<file path="config.mk">
export PLATFORM = ihp-sg13g2
export DESIGN_NAME = flash_playback_sequencer
export DESIGN_NICKNAME = d
export VERILOG_FILES = /design/src/rtl/flash_playback_pkg.sv /design/src/rtl/flash_playback_sequencer_wrap_address_counter.sv /design/src/rtl/flash_playback_sequencer.sv
export SDC_FILE = /design/constraint.sdc
export NUM_CORES = 1
export LEC_CHECK = 0
export BUFFER_PORTS_ARGS = -buffer_cell sg13g2_buf_2
export CORE_MARGIN = 22
export CORE_UTILIZATION = 28
export DETAILED_ROUTE_END_ITERATION = 7
export PLACE_DENSITY = 0.53
export REMOVE_ABC_BUFFERS = 1
export SLEW_MARGIN = 20
export SYNTH_ARGS = -nofsm -noshare
export SYNTH_HDL_FRONTEND = slang
export SYNTH_SLANG_ARGS = --single-unit
</file>
<file path="constraint.sdc">
create_clock -name clk -period 2.55 [get_ports clk]
set_clock_uncertainty 0.15 [all_clocks]
set_input_delay 0.255 -clock clk [delete_from_list [all_inputs] [get_ports clk]]
set_output_delay 0.255 -clock clk [all_outputs]
set_load 0.02 [all_outputs]
</file>
<file path="src/rtl/flash_playback_pkg.sv">
// rtl/flash_playback_pkg.sv - shared types and address wrap helper for the playback sequencer
// Contents: state_t (sequencer states), SAMPLE_WIDTH, next_addr() wrap-around step.
package flash_playback_pkg;

   typedef enum logic [1:0] {IDLE, READ, FIRST, WAIT2} state_t;

   localparam int SAMPLE_WIDTH = 16;

   // One address step with wrap in either direction; callers cast to their own width.
   function automatic logic [31:0] next_addr(input logic [31:0] addr, input logic fwd,
                                             input logic [31:0] max);
      if (fwd)
         return (addr == max - 32'd1) ? 32'd0 : addr + 32'd1;
      else
         return (addr == 32'd0) ? max - 32'd1 : addr - 32'd1;
   endfunction

endpackage

</file>
<file path="src/rtl/flash_playback_sequencer_wrap_address_counter.sv">
// rtl/flash_playback_sequencer_wrap_address_counter.sv - up/down word address counter with load and wrap
// Ports: clk, rst (sync active-low), load/load_value (priority load), step/up (one wrapped step), count.
module wrap_address_counter #(
   parameter int ADDR_WIDTH  = 23,
   parameter int MAX_ADDRESS = 'h80000
) (
   input  logic                  clk,
   input  logic                  rst,
   input  logic                  load,
   input  logic [ADDR_WIDTH-1:0] load_value,
   input  logic                  step,
   input  logic                  up,
   output logic [ADDR_WIDTH-1:0] count
);
   import flash_playback_pkg::*;

   always_ff @(posedge clk) begin
      if (!rst)
         count <= '0;
      else if (load)
         count <= load_value;
      else if (step)
         count <= ADDR_WIDTH'(next_addr(32'(count), up, 32'(MAX_ADDRESS)));
   end

endmodule

</file>
<file path="src/rtl/flash_playback_sequencer.sv">
// rtl/flash_playback_sequencer.sv - fetches flash words and plays them out as two samples per word
// Ports: clk, rst (sync active-low), tick, cmd_* (play/pause/forward/backward/restart pulses),
//        rd_req/rd_addr/rd_valid/rd_data (flash read handshake), sample/sample_valid,
//        playing, forward, address (status).
module flash_playback_sequencer #(
   parameter int ADDR_WIDTH   = 23,
   parameter int MAX_ADDRESS  = 'h80000,
   parameter int DATA_WIDTH   = 32,
   parameter int SAMPLE_WIDTH = 16
) (
   input  logic                    clk,
   input  logic                    rst,
   input  logic                    tick,
   input  logic                    cmd_play,
   input  logic                    cmd_pause,
   input  logic                    cmd_forward,
   input  logic                    cmd_backward,
   input  logic                    cmd_restart,
   output logic                    rd_req,
   output logic [ADDR_WIDTH-1:0]   rd_addr,
   input  logic                    rd_valid,
   input  logic [DATA_WIDTH-1:0]   rd_data,
   output logic [SAMPLE_WIDTH-1:0] sample,
   output logic                    sample_valid,
   output logic                    playing,
   output logic                    forward,
   output logic [ADDR_WIDTH-1:0]   address
);
   import flash_playback_pkg::*;

   state_t                  state;
   logic                    restart_pending;
   logic [DATA_WIDTH-1:0]   word;
   logic                    load;
   logic                    step;
   logic [ADDR_WIDTH-1:0]   load_value;

   // Address only moves in IDLE or WAIT2, so it is stable for the whole READ handshake.
   assign rd_addr    = address;
   assign load_value = forward ? '0 : ADDR_WIDTH'(MAX_ADDRESS - 1);

   // A pending restart replaces the normal step at the second-half emit.
   always_comb begin
      load = 1'b0;
      step = 1'b0;
      case (state)
         IDLE:    load = restart_pending;
         WAIT2:   if (tick && playing) begin
                     load = restart_pending;
                     step = !restart_pending;
                  end
         default: ;
      endcase
   end

   wrap_address_counter #(
      .ADDR_WIDTH (ADDR_WIDTH),
      .MAX_ADDRESS(MAX_ADDRESS)
   ) u_addr (
      .clk       (clk),
      .rst       (rst),
      .load      (load),
      .load_value(load_value),
      .step      (step),
      .up        (forward),
      .count     (address)
   );

   always_ff @(posedge clk) begin
      if (!rst) begin
         state           <= IDLE;
         rd_req          <= 1'b0;
         sample          <= '0;
         sample_valid    <= 1'b0;
         playing         <= 1'b0;
         forward         <= 1'b1;
         restart_pending <= 1'b0;
         word            <= '0;
      end else begin
         sample_valid <= 1'b0;

         if (cmd_pause)
            playing <= 1'b0;
         else if (cmd_play)
            playing <= 1'b1;

         // Both direction pulses together cancel out.
         if (cmd_forward && !cmd_backward)
            forward <= 1'b1;
         else if (cmd_backward && !cmd_forward)
            forward <= 1'b0;

         // A new restart request wins over the clear in the same cycle.
         restart_pending <= cmd_restart | (restart_pending & ~load);

         case (state)
            IDLE: if (tick && playing) begin
               rd_req <= 1'b1;
               state  <= READ;
            end
            READ: if (rd_valid) begin
               word   <= rd_data;
               rd_req <= 1'b0;
               state  <= FIRST;
            end
            FIRST: if (tick && playing) begin
               sample       <= forward ? word[SAMPLE_WIDTH-1:0] : word[DATA_WIDTH-1:SAMPLE_WIDTH];
               sample_valid <= 1'b1;
               state        <= WAIT2;
            end
            WAIT2: if (tick && playing) begin
               sample       <= forward ? word[DATA_WIDTH-1:SAMPLE_WIDTH] : word[SAMPLE_WIDTH-1:0];
               sample_valid <= 1'b1;
               state        <= IDLE;
            end
            default: state <= IDLE;
         endcase
      end
   end

endmodule

</file>
==> results of run 1 <==
synthesized netlist by cell type, drive strengths merged, types with 7 or more instances:
library cell  count  area share
buf              78       0.076
dfrbpq           78        0.44
a22oi             7      0.0087
nand2            70       0.058
inv              20       0.013
o21ai            30       0.031
nor2b            18       0.019
nand3            53       0.055
nand2b            8      0.0083
a21oi            52       0.054
a221oi           16       0.027
nor2             50       0.042
nor4             15       0.025
nand4            15       0.019
mux2             20       0.042
and2              7      0.0073
a21o              9       0.013
nor3             30       0.032
state kept, by name, indices dropped and copies added, names as in the netlist:
| register | cells |
|---|---|
| rd_req | 1 |
| word | 32 |
| playing | 1 |
| sample | 16 |
| sample_valid | 1 |
| forward | 1 |
| state | 2 |
| restart_pending | 1 |
| u_addr.count | 23 |
worst min-delay path, stage by stage:
cell     delay [ps]
buf_2            60
nor2_1           60
o21ai_1          50
power by group through the flow:
stage | Sequential [mW] | Combinational (mW) | Clock, mW
2_1_floorplan | 1.77 | 0.145 | 0
3_3_place_gp | 1.74 | 0.306 | 0
3_5_place_dp | 1.74 | 0.303 | 0
4_1_cts | 1.72 | 0.338 | 1.39
5_1_grt | 1.73 | 0.374 | 1.45
6_report | 1.72 | 0.337 | 1.36
worst min path at each step:
stage	end	slack [ps]	depth (start not counted)
2_1_floorplan	word[0]	130	2
3_3_place_gp	word[25]	140	2
3_5_place_dp	word[25]	140	2
4_1_cts	forward	6	3
5_1_grt	forward	20	3
6_report	forward	10	3
area by class of cell:
class | instances | area, sq um
flip-flops and latches | 78 | 3820
clock inverters | 2 | 10.9
inverters | 20 | 109
clock buffers | 17 | 749
fillers | 1967 | 19300
tie cells | 78 | 566
repair buffers | 195 | 1940
multi-input cells | 421 | 4100
per-stage QoR:
stage          area (sq um)  std cells
6_report              11300        811
5_1_grt               11300        811
3_3_place_gp           9940        756
2_1_floorplan          8590        597
4_1_cts               11300        810
3_5_place_dp           9940        756
cells by family (layout without fill, tap and decap cells):
group	after synthesis	after routing	share of synthesized area
and+or+nand+nor	285	285	0.292
AOI/OAI and AO/OA	114	114	0.134
muxes	20	20	0.0417
DFF	78	78	0.439
buffers and inverters	98	234	0.0887
xor gates and xnor gates	2	2	0.00334
other	1	78	0.000835
metal layers:
metal / wire, microns / track usage
Metal2: 10100 / 0.137
Metal5: 0 / 0
Metal3: 10300 / 0.105
Metal4: 541 / 0.00147
==> metrics.txt, run 1 <==
min cycle time layout=1820 ps; CTS-repair resized insts=0; Setup crit start kind=flop; Sw Ratio=0.189; worst slack, placed=755 ps; stages on the worst setup path=6; # DRC=0; RSZ-0062 raised after global routing=no; core area=30,500 sq um; total power=3.42 mW; Pwr Density=303 nW/um^2; cell count of the worst reg-to-reg path=6; Slew @ Worst Pin=492 ps; DRT Pass-1 Iters=4; Hold Vio Cnt, Final=0; Root Buffer=buf_8; R2R Setup Slk=730 ps; Slew Limit Headroom=0.804; Final #Nets=852; Clock power frac=0.398; crit end category=flop; Inserted Diodes=0; FF-to-FF End=u_addr.count[17]; most frequent cells in the layout=107 x buf_2, 78 x dfrbpq_1, 78 x tiehi; Lkg Pwr=1260 nW; Max VDD drop=4.86 mV; die height=220 microns; post-synthesis cell count=598; Critical path buffers and inverters=1; Hold Crit Start=cmd_forward; kind of cell adding the most delay to the critical path=simple AND/OR/NAND/NOR gates; total track usage=0.0600; Yosys cell types=32; worst-case clock buffer depth=2; WL final=21.0 mm; initial antenna violation count=0; max-fanout violation count=1; worst setup path end=u_addr.count[17]; io pins=107; failing checks=max-fanout violations; Slowest-stage cell, CP=nor4_2; CTS tree=done; Starting DRT DRC Count=235; via/cell ratio=5.74; HP Class=input port to flop; Final Core Density=0.370; Seq/Total Area, Yosys=0.439; total clock sinks=78; routability cong.=0.544; Synth Flop Type=dfrbpq_1; worst hold slack=13.1 ps; cts bufs inserted=17; period utilization=0.715; layout cell share with drive strength beyond 1=0.160; YS warnings=1; Worst-path clk slew=30 ps; Tap Cells=0; crit path cell chain=buf_1, nand2_1, nor4_2, nand3_1, and2_1, a221oi_1; cell area after synthesis=8690 sq um; first-pass GRT wire length=32.5 mm; Initial Utilization=0.285; vias in the first global route=4,895; post-CTS setup buffer count=0; WS Path Type=flop to flop; post-route ant nets=0; Final WS setup=727 ps; Int Pwr=2.78 mW; grt total ovfl=0; num rows=46; Net Sw Power=0.645 mW; fmax=548 MHz; input/output buffers=106; post-DP HPWL=16.5 mm; Synth-to-Final Area Change=29.8%; DIE WIDTH=220 microns; worst reg2reg startpoint=u_addr.count[0]; CP arrival=1820 ps; CTS Hold Buffers Added=35; syn_area_per_cell=14.5 sq um; crit path from=u_addr.count[0]; Worst Path Required=2540 ps; DIE AREA=48,500 sq um; Max Transition Viols Final=0; Sequential Power Share=0.504; combinational share of power=0.098; Clock Latency Late Sink=300 ps; max incr delay on CP=420 ps; H-tree levels=4; synthesized flop and latch total=78; Avg WL per Cell=25.9 microns; vias=4,657; status=complete, but fails checks; max cap viols=0; Total Negative Setup Slacks=0 ps; Setup-failing EPs final=0; most common cell after layout, fill and taps aside=buf_2; largest net degree at the start of global routing=17; crit path max fanout=8
Power figures use the tool's default switching activity.
==> run 2: changes to the inputs <==
ABC_AREA = 1   (was unset)
PLACE_DENSITY = 0.55   (was 0.53)
clock period = 1.59 ns   (was 2.55 ns; I/O delays follow)
==> run 2 against run 1 <==
  * Fmax is 9.7% lower
  * First-iteration DRC count shrank 37%
  * Clock power grew 59%
  * Utilization grew 4.5 points
  * Register-to-register slack worse by 1200 ps
  * Die area fell by 8.2%
  * Clock-buffer cell count unchanged
  * Global-route usage is essentially flat
  * Synthesized area down 10%
  * Critical endpoint is now u_addr.count[21]
  * The run ends with max-fanout violations, negative setup slack unresolved
  * Total power up 63%
  * Hold slack gained 40 ps
  * Flip-flop and latch count unchanged
==> metrics.txt, run 2 <==
crit end category=flop; # DRC=0; Synth Flop Type=dfrbpq_1; DIE AREA=44,500 sq um; R2R Setup Slk=-430 ps; top-count cell post-synth=a21oi_1; input/output buffers=106; Tap Cells=0; hold endpoint=state[0]; YS warnings=1; cell count of the worst reg-to-reg path=15; most common cell after layout, fill and taps aside=buf_2; CTS tree=done; Pwr Density=486 nW/um^2; Synth top area share=0.489; Root Buffer=buf_8; Initial Utilization=0.282; Clock Latency Late Sink=290 ps; WS Path Type=flop to flop; WL final=19.0 mm; Worst Path Required=1620 ps; Total Negative Setup Slacks=-3720 ps; main area contributors after synthesis=dfrbpq_1 49%, a21oi_1 11%, o21ai_1 9.1%; xor/xnor share of the synthesized area=0.00372; total power=5.58 mW; most frequent cells in the layout=125 x buf_2, 104 x buf_1, 84 x a21oi_1; Final #Nets=911; failing checks=max-fanout violations, negative setup slack; kind of cell adding the most delay to the critical path=simple AND/OR/NAND/NOR gates; crit path max fanout=5; multiplexer area fraction after synthesis=0.00256; cts bufs inserted=17; multi-input logic area=3280 sq um; worst reg2reg startpoint=u_addr.count[4]; post-synthesis cell count=557; total clock sinks=78; syn_area_per_cell=14.0 sq um; num rows=44; DRT Pass-1 Iters=4; Slowest-stage cell, CP=nor3_2; stages on the worst setup path=15; first-pass GRT wire length=30.8 mm; post-route ant nets=0; FILL cells=1,770; Final WS setup=-429 ps; HP Class=input port to flop; total track usage=0.0599; Simple-Gate Fraction of Synth Area=0.167; combinational family with the most area after synthesis=compound AO/OA/AOI/OAI gates; FF-to-FF End=u_addr.count[21]; status=complete, but fails checks; worst hold slack=53.6 ps; Critical path buffers and inverters=3; routability cong.=0.572; largest net degree at the start of global routing=17; grt total ovfl=0; min cycle time layout=2020 ps; placed cells=793; crit path cell chain=nand2_2, inv_2, nand4_1, buf_2, nor3_2, buf_2, nand4_1, nor3_2, nand4_1, nor3_2, nand3_1, nand2_1, nand3_1, nand2_1, a21oi_2; cell area after synthesis=7810 sq um; Starting DRT DRC Count=148; DIE WIDTH=211 microns; max reg flops=32; Synth-to-Final Area Change=47.1%; largest area contributor in the netlist=dfrbpq_1; Max VDD drop=7.25 mV; Worst-path clk slew=30 ps; Lkg Pwr=1080 nW; worst-case clock buffer depth=2; Max Transition Viols Final=0; synthesized flop and latch total=78; Seq/Total Area, Yosys=0.489; Setup crit start kind=flop; Slew @ Worst Pin=382 ps; Yosys cell types=25; initial antenna violation count=0; core area=27,700 sq um; io pins=107; post-DP HPWL=14.5 mm; Avg WL per Cell=21.9 microns; max cap viols=0; die height=211 microns; Hold Crit Start=tick; H-tree levels=4; via/cell ratio=5.12; RSZ-0062 raised after global routing=yes; layout cell share with drive strength beyond 1=0.229; synth cell count leaders=94 x a21oi_1, 78 x dfrbpq_1, 78 x o21ai_1, 67 x inv_1, 64 x nand2_1; Hold Vio Cnt, Final=0; hold depth=5; sequential cell area=3830 sq um; CP arrival=2040 ps; period utilization=1.27; fmax=495 MHz; max-fanout violation count=1; vias in the first global route=4,780; max incr delay on CP=210 ps; Slew Limit Headroom=0.848; compound-cell area share of the yosys netlist=0.232; final instance count without filler cells=870; Reg with most FFs=word; Inserted Diodes=0; Setup-failing EPs final=12; vias=4,457; Top Registers=word: 32 flops, u_addr.count: 23 flops, sample: 16 flops
==> run 2: metrics by stage <==
step / cell area [sq um] / setup WS, ps / util
after floorplan: 7950 / -572 / -
after global placement: 9770 / -454 / 0.353
after detailed placement: 9770 / -461 / 0.353
after CTS: 11500 / -369 / 0.415
after global routing: 11500 / -588 / 0.415
final: 11500 / -429 / 0.415
==> run 2: kinds of logic (layout without fill, tap and decap cells) <==
family                    after synthesis  count (layout)
AOI/OAI and AO/OA                     190             190
xor gates and xnor gates                2               2
buffers and inverters                 129             365
DFF                                    78              78
muxes                                   1               1
other                                   1              78
and+or+nand+nor                       156             156
==> run 2: worst max-delay path by stage <==
stage / start / to / slack, ps
2_1_floorplan: state[0] / word[0] / -570
3_3_place_gp: u_addr.count[4] / u_addr.count[22] / -450
3_5_place_dp: u_addr.count[4] / u_addr.count[22] / -460
4_1_cts: u_addr.count[4] / u_addr.count[20] / -370
5_1_grt: u_addr.count[1] / u_addr.count[20] / -590
6_report: u_addr.count[4] / u_addr.count[21] / -430
==> run 2: area by class of cell <==
| type | count | share of cell area |
|---|---|---|
| Clock buffer | 17 | 0.0652 |
| Clock inverter | 2 | 0.000947 |
| Inverter | 71 | 0.0355 |
| Multi-Input combinational cell | 349 | 0.286 |
| Sequential cell | 78 | 0.333 |
| Tie cell | 78 | 0.0493 |
| Timing Repair Buffer | 275 | 0.230 |
==> run 2: layer usage <==
layer | part of all wire | track usage | wire length [microns] | up-vias
Metal1 | - | - | - | 2453
Metal5 | 0 | 0 | 0 | -
Metal3 | 0.47 | 0.101 | 8860 | 28
Metal4 | 0.0076 | 0 | 145 | 0
Metal2 | 0.53 | 0.143 | 10000 | 1976
==> run 2: where the power goes <==
| group | total (mW) | internal [mW] | switching, mW |
|---|---|---|---|
| Sequential | 2.78 | 2.75 | 0.0326 |
| Clock | 2.16 | 1.51 | 0.650 |
| Combinational | 0.646 | 0.284 | 0.362 |
==> run 2: worst reg2reg max path, stage delays in order, from the launching register on <==
cell and delay, ps:
dfrbpq_2 190, nand2_2 80, inv_2 30, nand4_1 100, buf_2 110, nor3_2 80, buf_2 100, nand4_1 160
nor3_2 140, nand4_1 180, nor3_2 210, nand3_1 140, nand2_1 60, nand3_1 80, nand2_1 50, a21oi_2 50
==> run 2: what timing repair did <==
item | in CTS | in global routing
gates cloned | 0 | 0
hold buffers | 39 | 0
setup endpoints to repair | 12 | 24
resized for setup | 21 | 25
pin swaps | 11 | 19
setup buffers | 69 | 13
hold endpoints to repair | 36 | 0
==> run 3: changes to the inputs <==
ABC_AREA = unset   (was 1)
==> run 3 against run 2 <==
  * The run ends with max-fanout violations unresolved
  * Setup slack better by 490 ps
  * Clock power about the same
  * Hold slack worse by 24 ps
  * First-iteration DRC count up 51%
  * Non-clock buffer count down 36
  * Wire length up 11%
  * Critical path depth down 9
  * Register-to-register slack better by 490 ps
  * Sequential share of layout area down 0.61 points
  * Critical endpoint is now u_addr.count[15]
==> metrics.txt, run 3 (synthesis results as in run 1) <==
cell count of the worst reg-to-reg path=6; multi-input logic area=4120 sq um; CP arrival=1530 ps; placed cells=794; post-DP HPWL=16.9 mm; Lkg Pwr=1230 nW; total track usage=0.0591; max-fanout violation count=1; DR WL Metal3=8.89 mm; status=complete, but fails checks; most common cell after layout, fill and taps aside=buf_2; Worst Path Required=1590 ps; via/cell ratio=5.59; vias in the first global route=4,929; Top Registers=word: 32 flops, u_addr.count: 23 flops, sample: 16 flops; Reg with most FFs=word; num rows=46; WS Path Type=flop to flop; min cycle time layout=1520 ps; Starting DRT DRC Count=224; Hold Vio Cnt, Final=0; grt total ovfl=0; period utilization=0.959; hold depth=4; fmax=656 MHz; Slew Limit Headroom=0.846; FF-to-FF End=u_addr.count[15]; # DRC=0; HP Class=input port to flop; Setup-failing EPs final=0; hold endpoint=rd_req; initial antenna violation count=0; post-route ant nets=0; H-tree levels=4; DIE WIDTH=220 microns; vias=4,779; Metal2 wire length=11.6 mm; cts bufs inserted=17; failing checks=max-fanout violations; io pins=107; routed wl Metal4=680 microns; core area=30,500 sq um; final instance count without filler cells=855; Synth-to-Final Area Change=34.6%; largest net degree at the start of global routing=17; worst-case clock buffer depth=2; R2R Setup Slk=70 ps; Setup crit start kind=flop; Root Buffer=buf_8; Initial Utilization=0.285; Inserted Diodes=0; crit end category=flop; Max Transition Viols Final=0; input/output buffers=106; layout cell share with drive strength beyond 1=0.173; Avg WL per Cell=24.8 microns; sequential cell area=3820 sq um; Worst-path clk slew=30 ps; Hold Crit Start=rd_valid; Total Negative Setup Slacks=0 ps; die height=220 microns; Final #Nets=896; routability cong.=0.500; Slew @ Worst Pin=385 ps; Max VDD drop=6.25 mV; FILL cells=2,002; CTS tree=done; total clock sinks=78; max cap viols=0; worst reg2reg startpoint=u_addr.count[6]; Pwr Density=471 nW/um^2; DRT Pass-1 Iters=4; max reg flops=32; Clock Latency Late Sink=300 ps; DIE AREA=48,500 sq um; Tap Cells=0; most frequent cells in the layout=117 x buf_2, 80 x buf_1, 78 x tiehi; crit path max fanout=8; first-pass GRT wire length=32.5 mm; WL final=21.2 mm
-- run 3: changes by cell type in the layout (fill, tap and decap cells not counted), moves of 9 or more --
cell	previous run	this run
a21oi_1	84	52
a21oi_2	12	0
buf_1	104	80
inv_1	67	22
mux2_1	0	20
nand2_1	60	70
nand3_1	18	53
nand4_1	6	15
nor2_1	29	49
nor2b_1	1	18
nor3_1	9	28
nor4_1	0	9
o21ai_1	78	30
-- run 3: how the worst max path moves through the flow --
stage / to / cells after the start / slack [ps] / start
floorplan: word[0] / 4 / -540 / state[1]
global route: u_addr.count[15] / 6 / -20 / u_addr.count[6]
CTS: u_addr.count[15] / 6 / 40 / u_addr.count[7]
finish: u_addr.count[15] / 6 / 70 / u_addr.count[6]
global placement: u_addr.count[15] / 6 / 40 / u_addr.count[7]
detailed placement: u_addr.count[15] / 6 / 50 / u_addr.count[7]
-- run 3: critical path, cell delays in order (launching register included) --
cell      delay [ps]
dfrbpq_1         260
nand4_1          200
nor4_2           170
buf_2            180
nand4_1          170
nor2b_1          120
a221oi_1         120
-- run 3: power breakdown --
part	switching [mW]	internal (mW)
combinational	0.330	0.253
clock	0.662	1.51
sequential	0.0397	2.72
-- run 3: cell type report --
type	count	area share
tie cells	78	0.0484
flip-flops and latches	78	0.327
multi-input cells	421	0.352
clock inverters	2	0.000931
repair buffers	239	0.199
inverters	20	0.00931
clock buffers	17	0.0641
-- run 3: per-layer routing --
layer | global-route usage | vias to the layer above | share of wire
Metal3 | 0.0915 | 111 | 0.42
Metal1 | - | 2560 | -
Metal4 | 0 | 0 | 0.032
Metal2 | 0.151 | 2108 | 0.55
Metal5 | 0 | - | 0
-- run 3: what timing repair did --
action	CTS	global route
setup buffers	0	3
hold buffers	39	0
resized for setup	0	5
hold endpoints to repair	39	0
setup endpoints to repair	0	8
-- run 3: through the flow --
| stage | hold slack (ps) | utilization | power, mW | cell area (sq um) | setup WS, ps |
|---|---|---|---|---|---|
| floorplan | 67.7 | - | 3.07 | 8590 | -540 |
| global placement | 130 | 0.336 | 3.30 | 10300 | 44.3 |
| detailed placement | 135 | 0.336 | 3.30 | 10300 | 53.9 |
| CTS | 16.3 | 0.381 | 5.57 | 11600 | 40.0 |
| global route | 34.4 | 0.383 | 5.71 | 11700 | -21.8 |
| finish | 29.2 | 0.383 | 5.52 | 11700 | 65.2 |
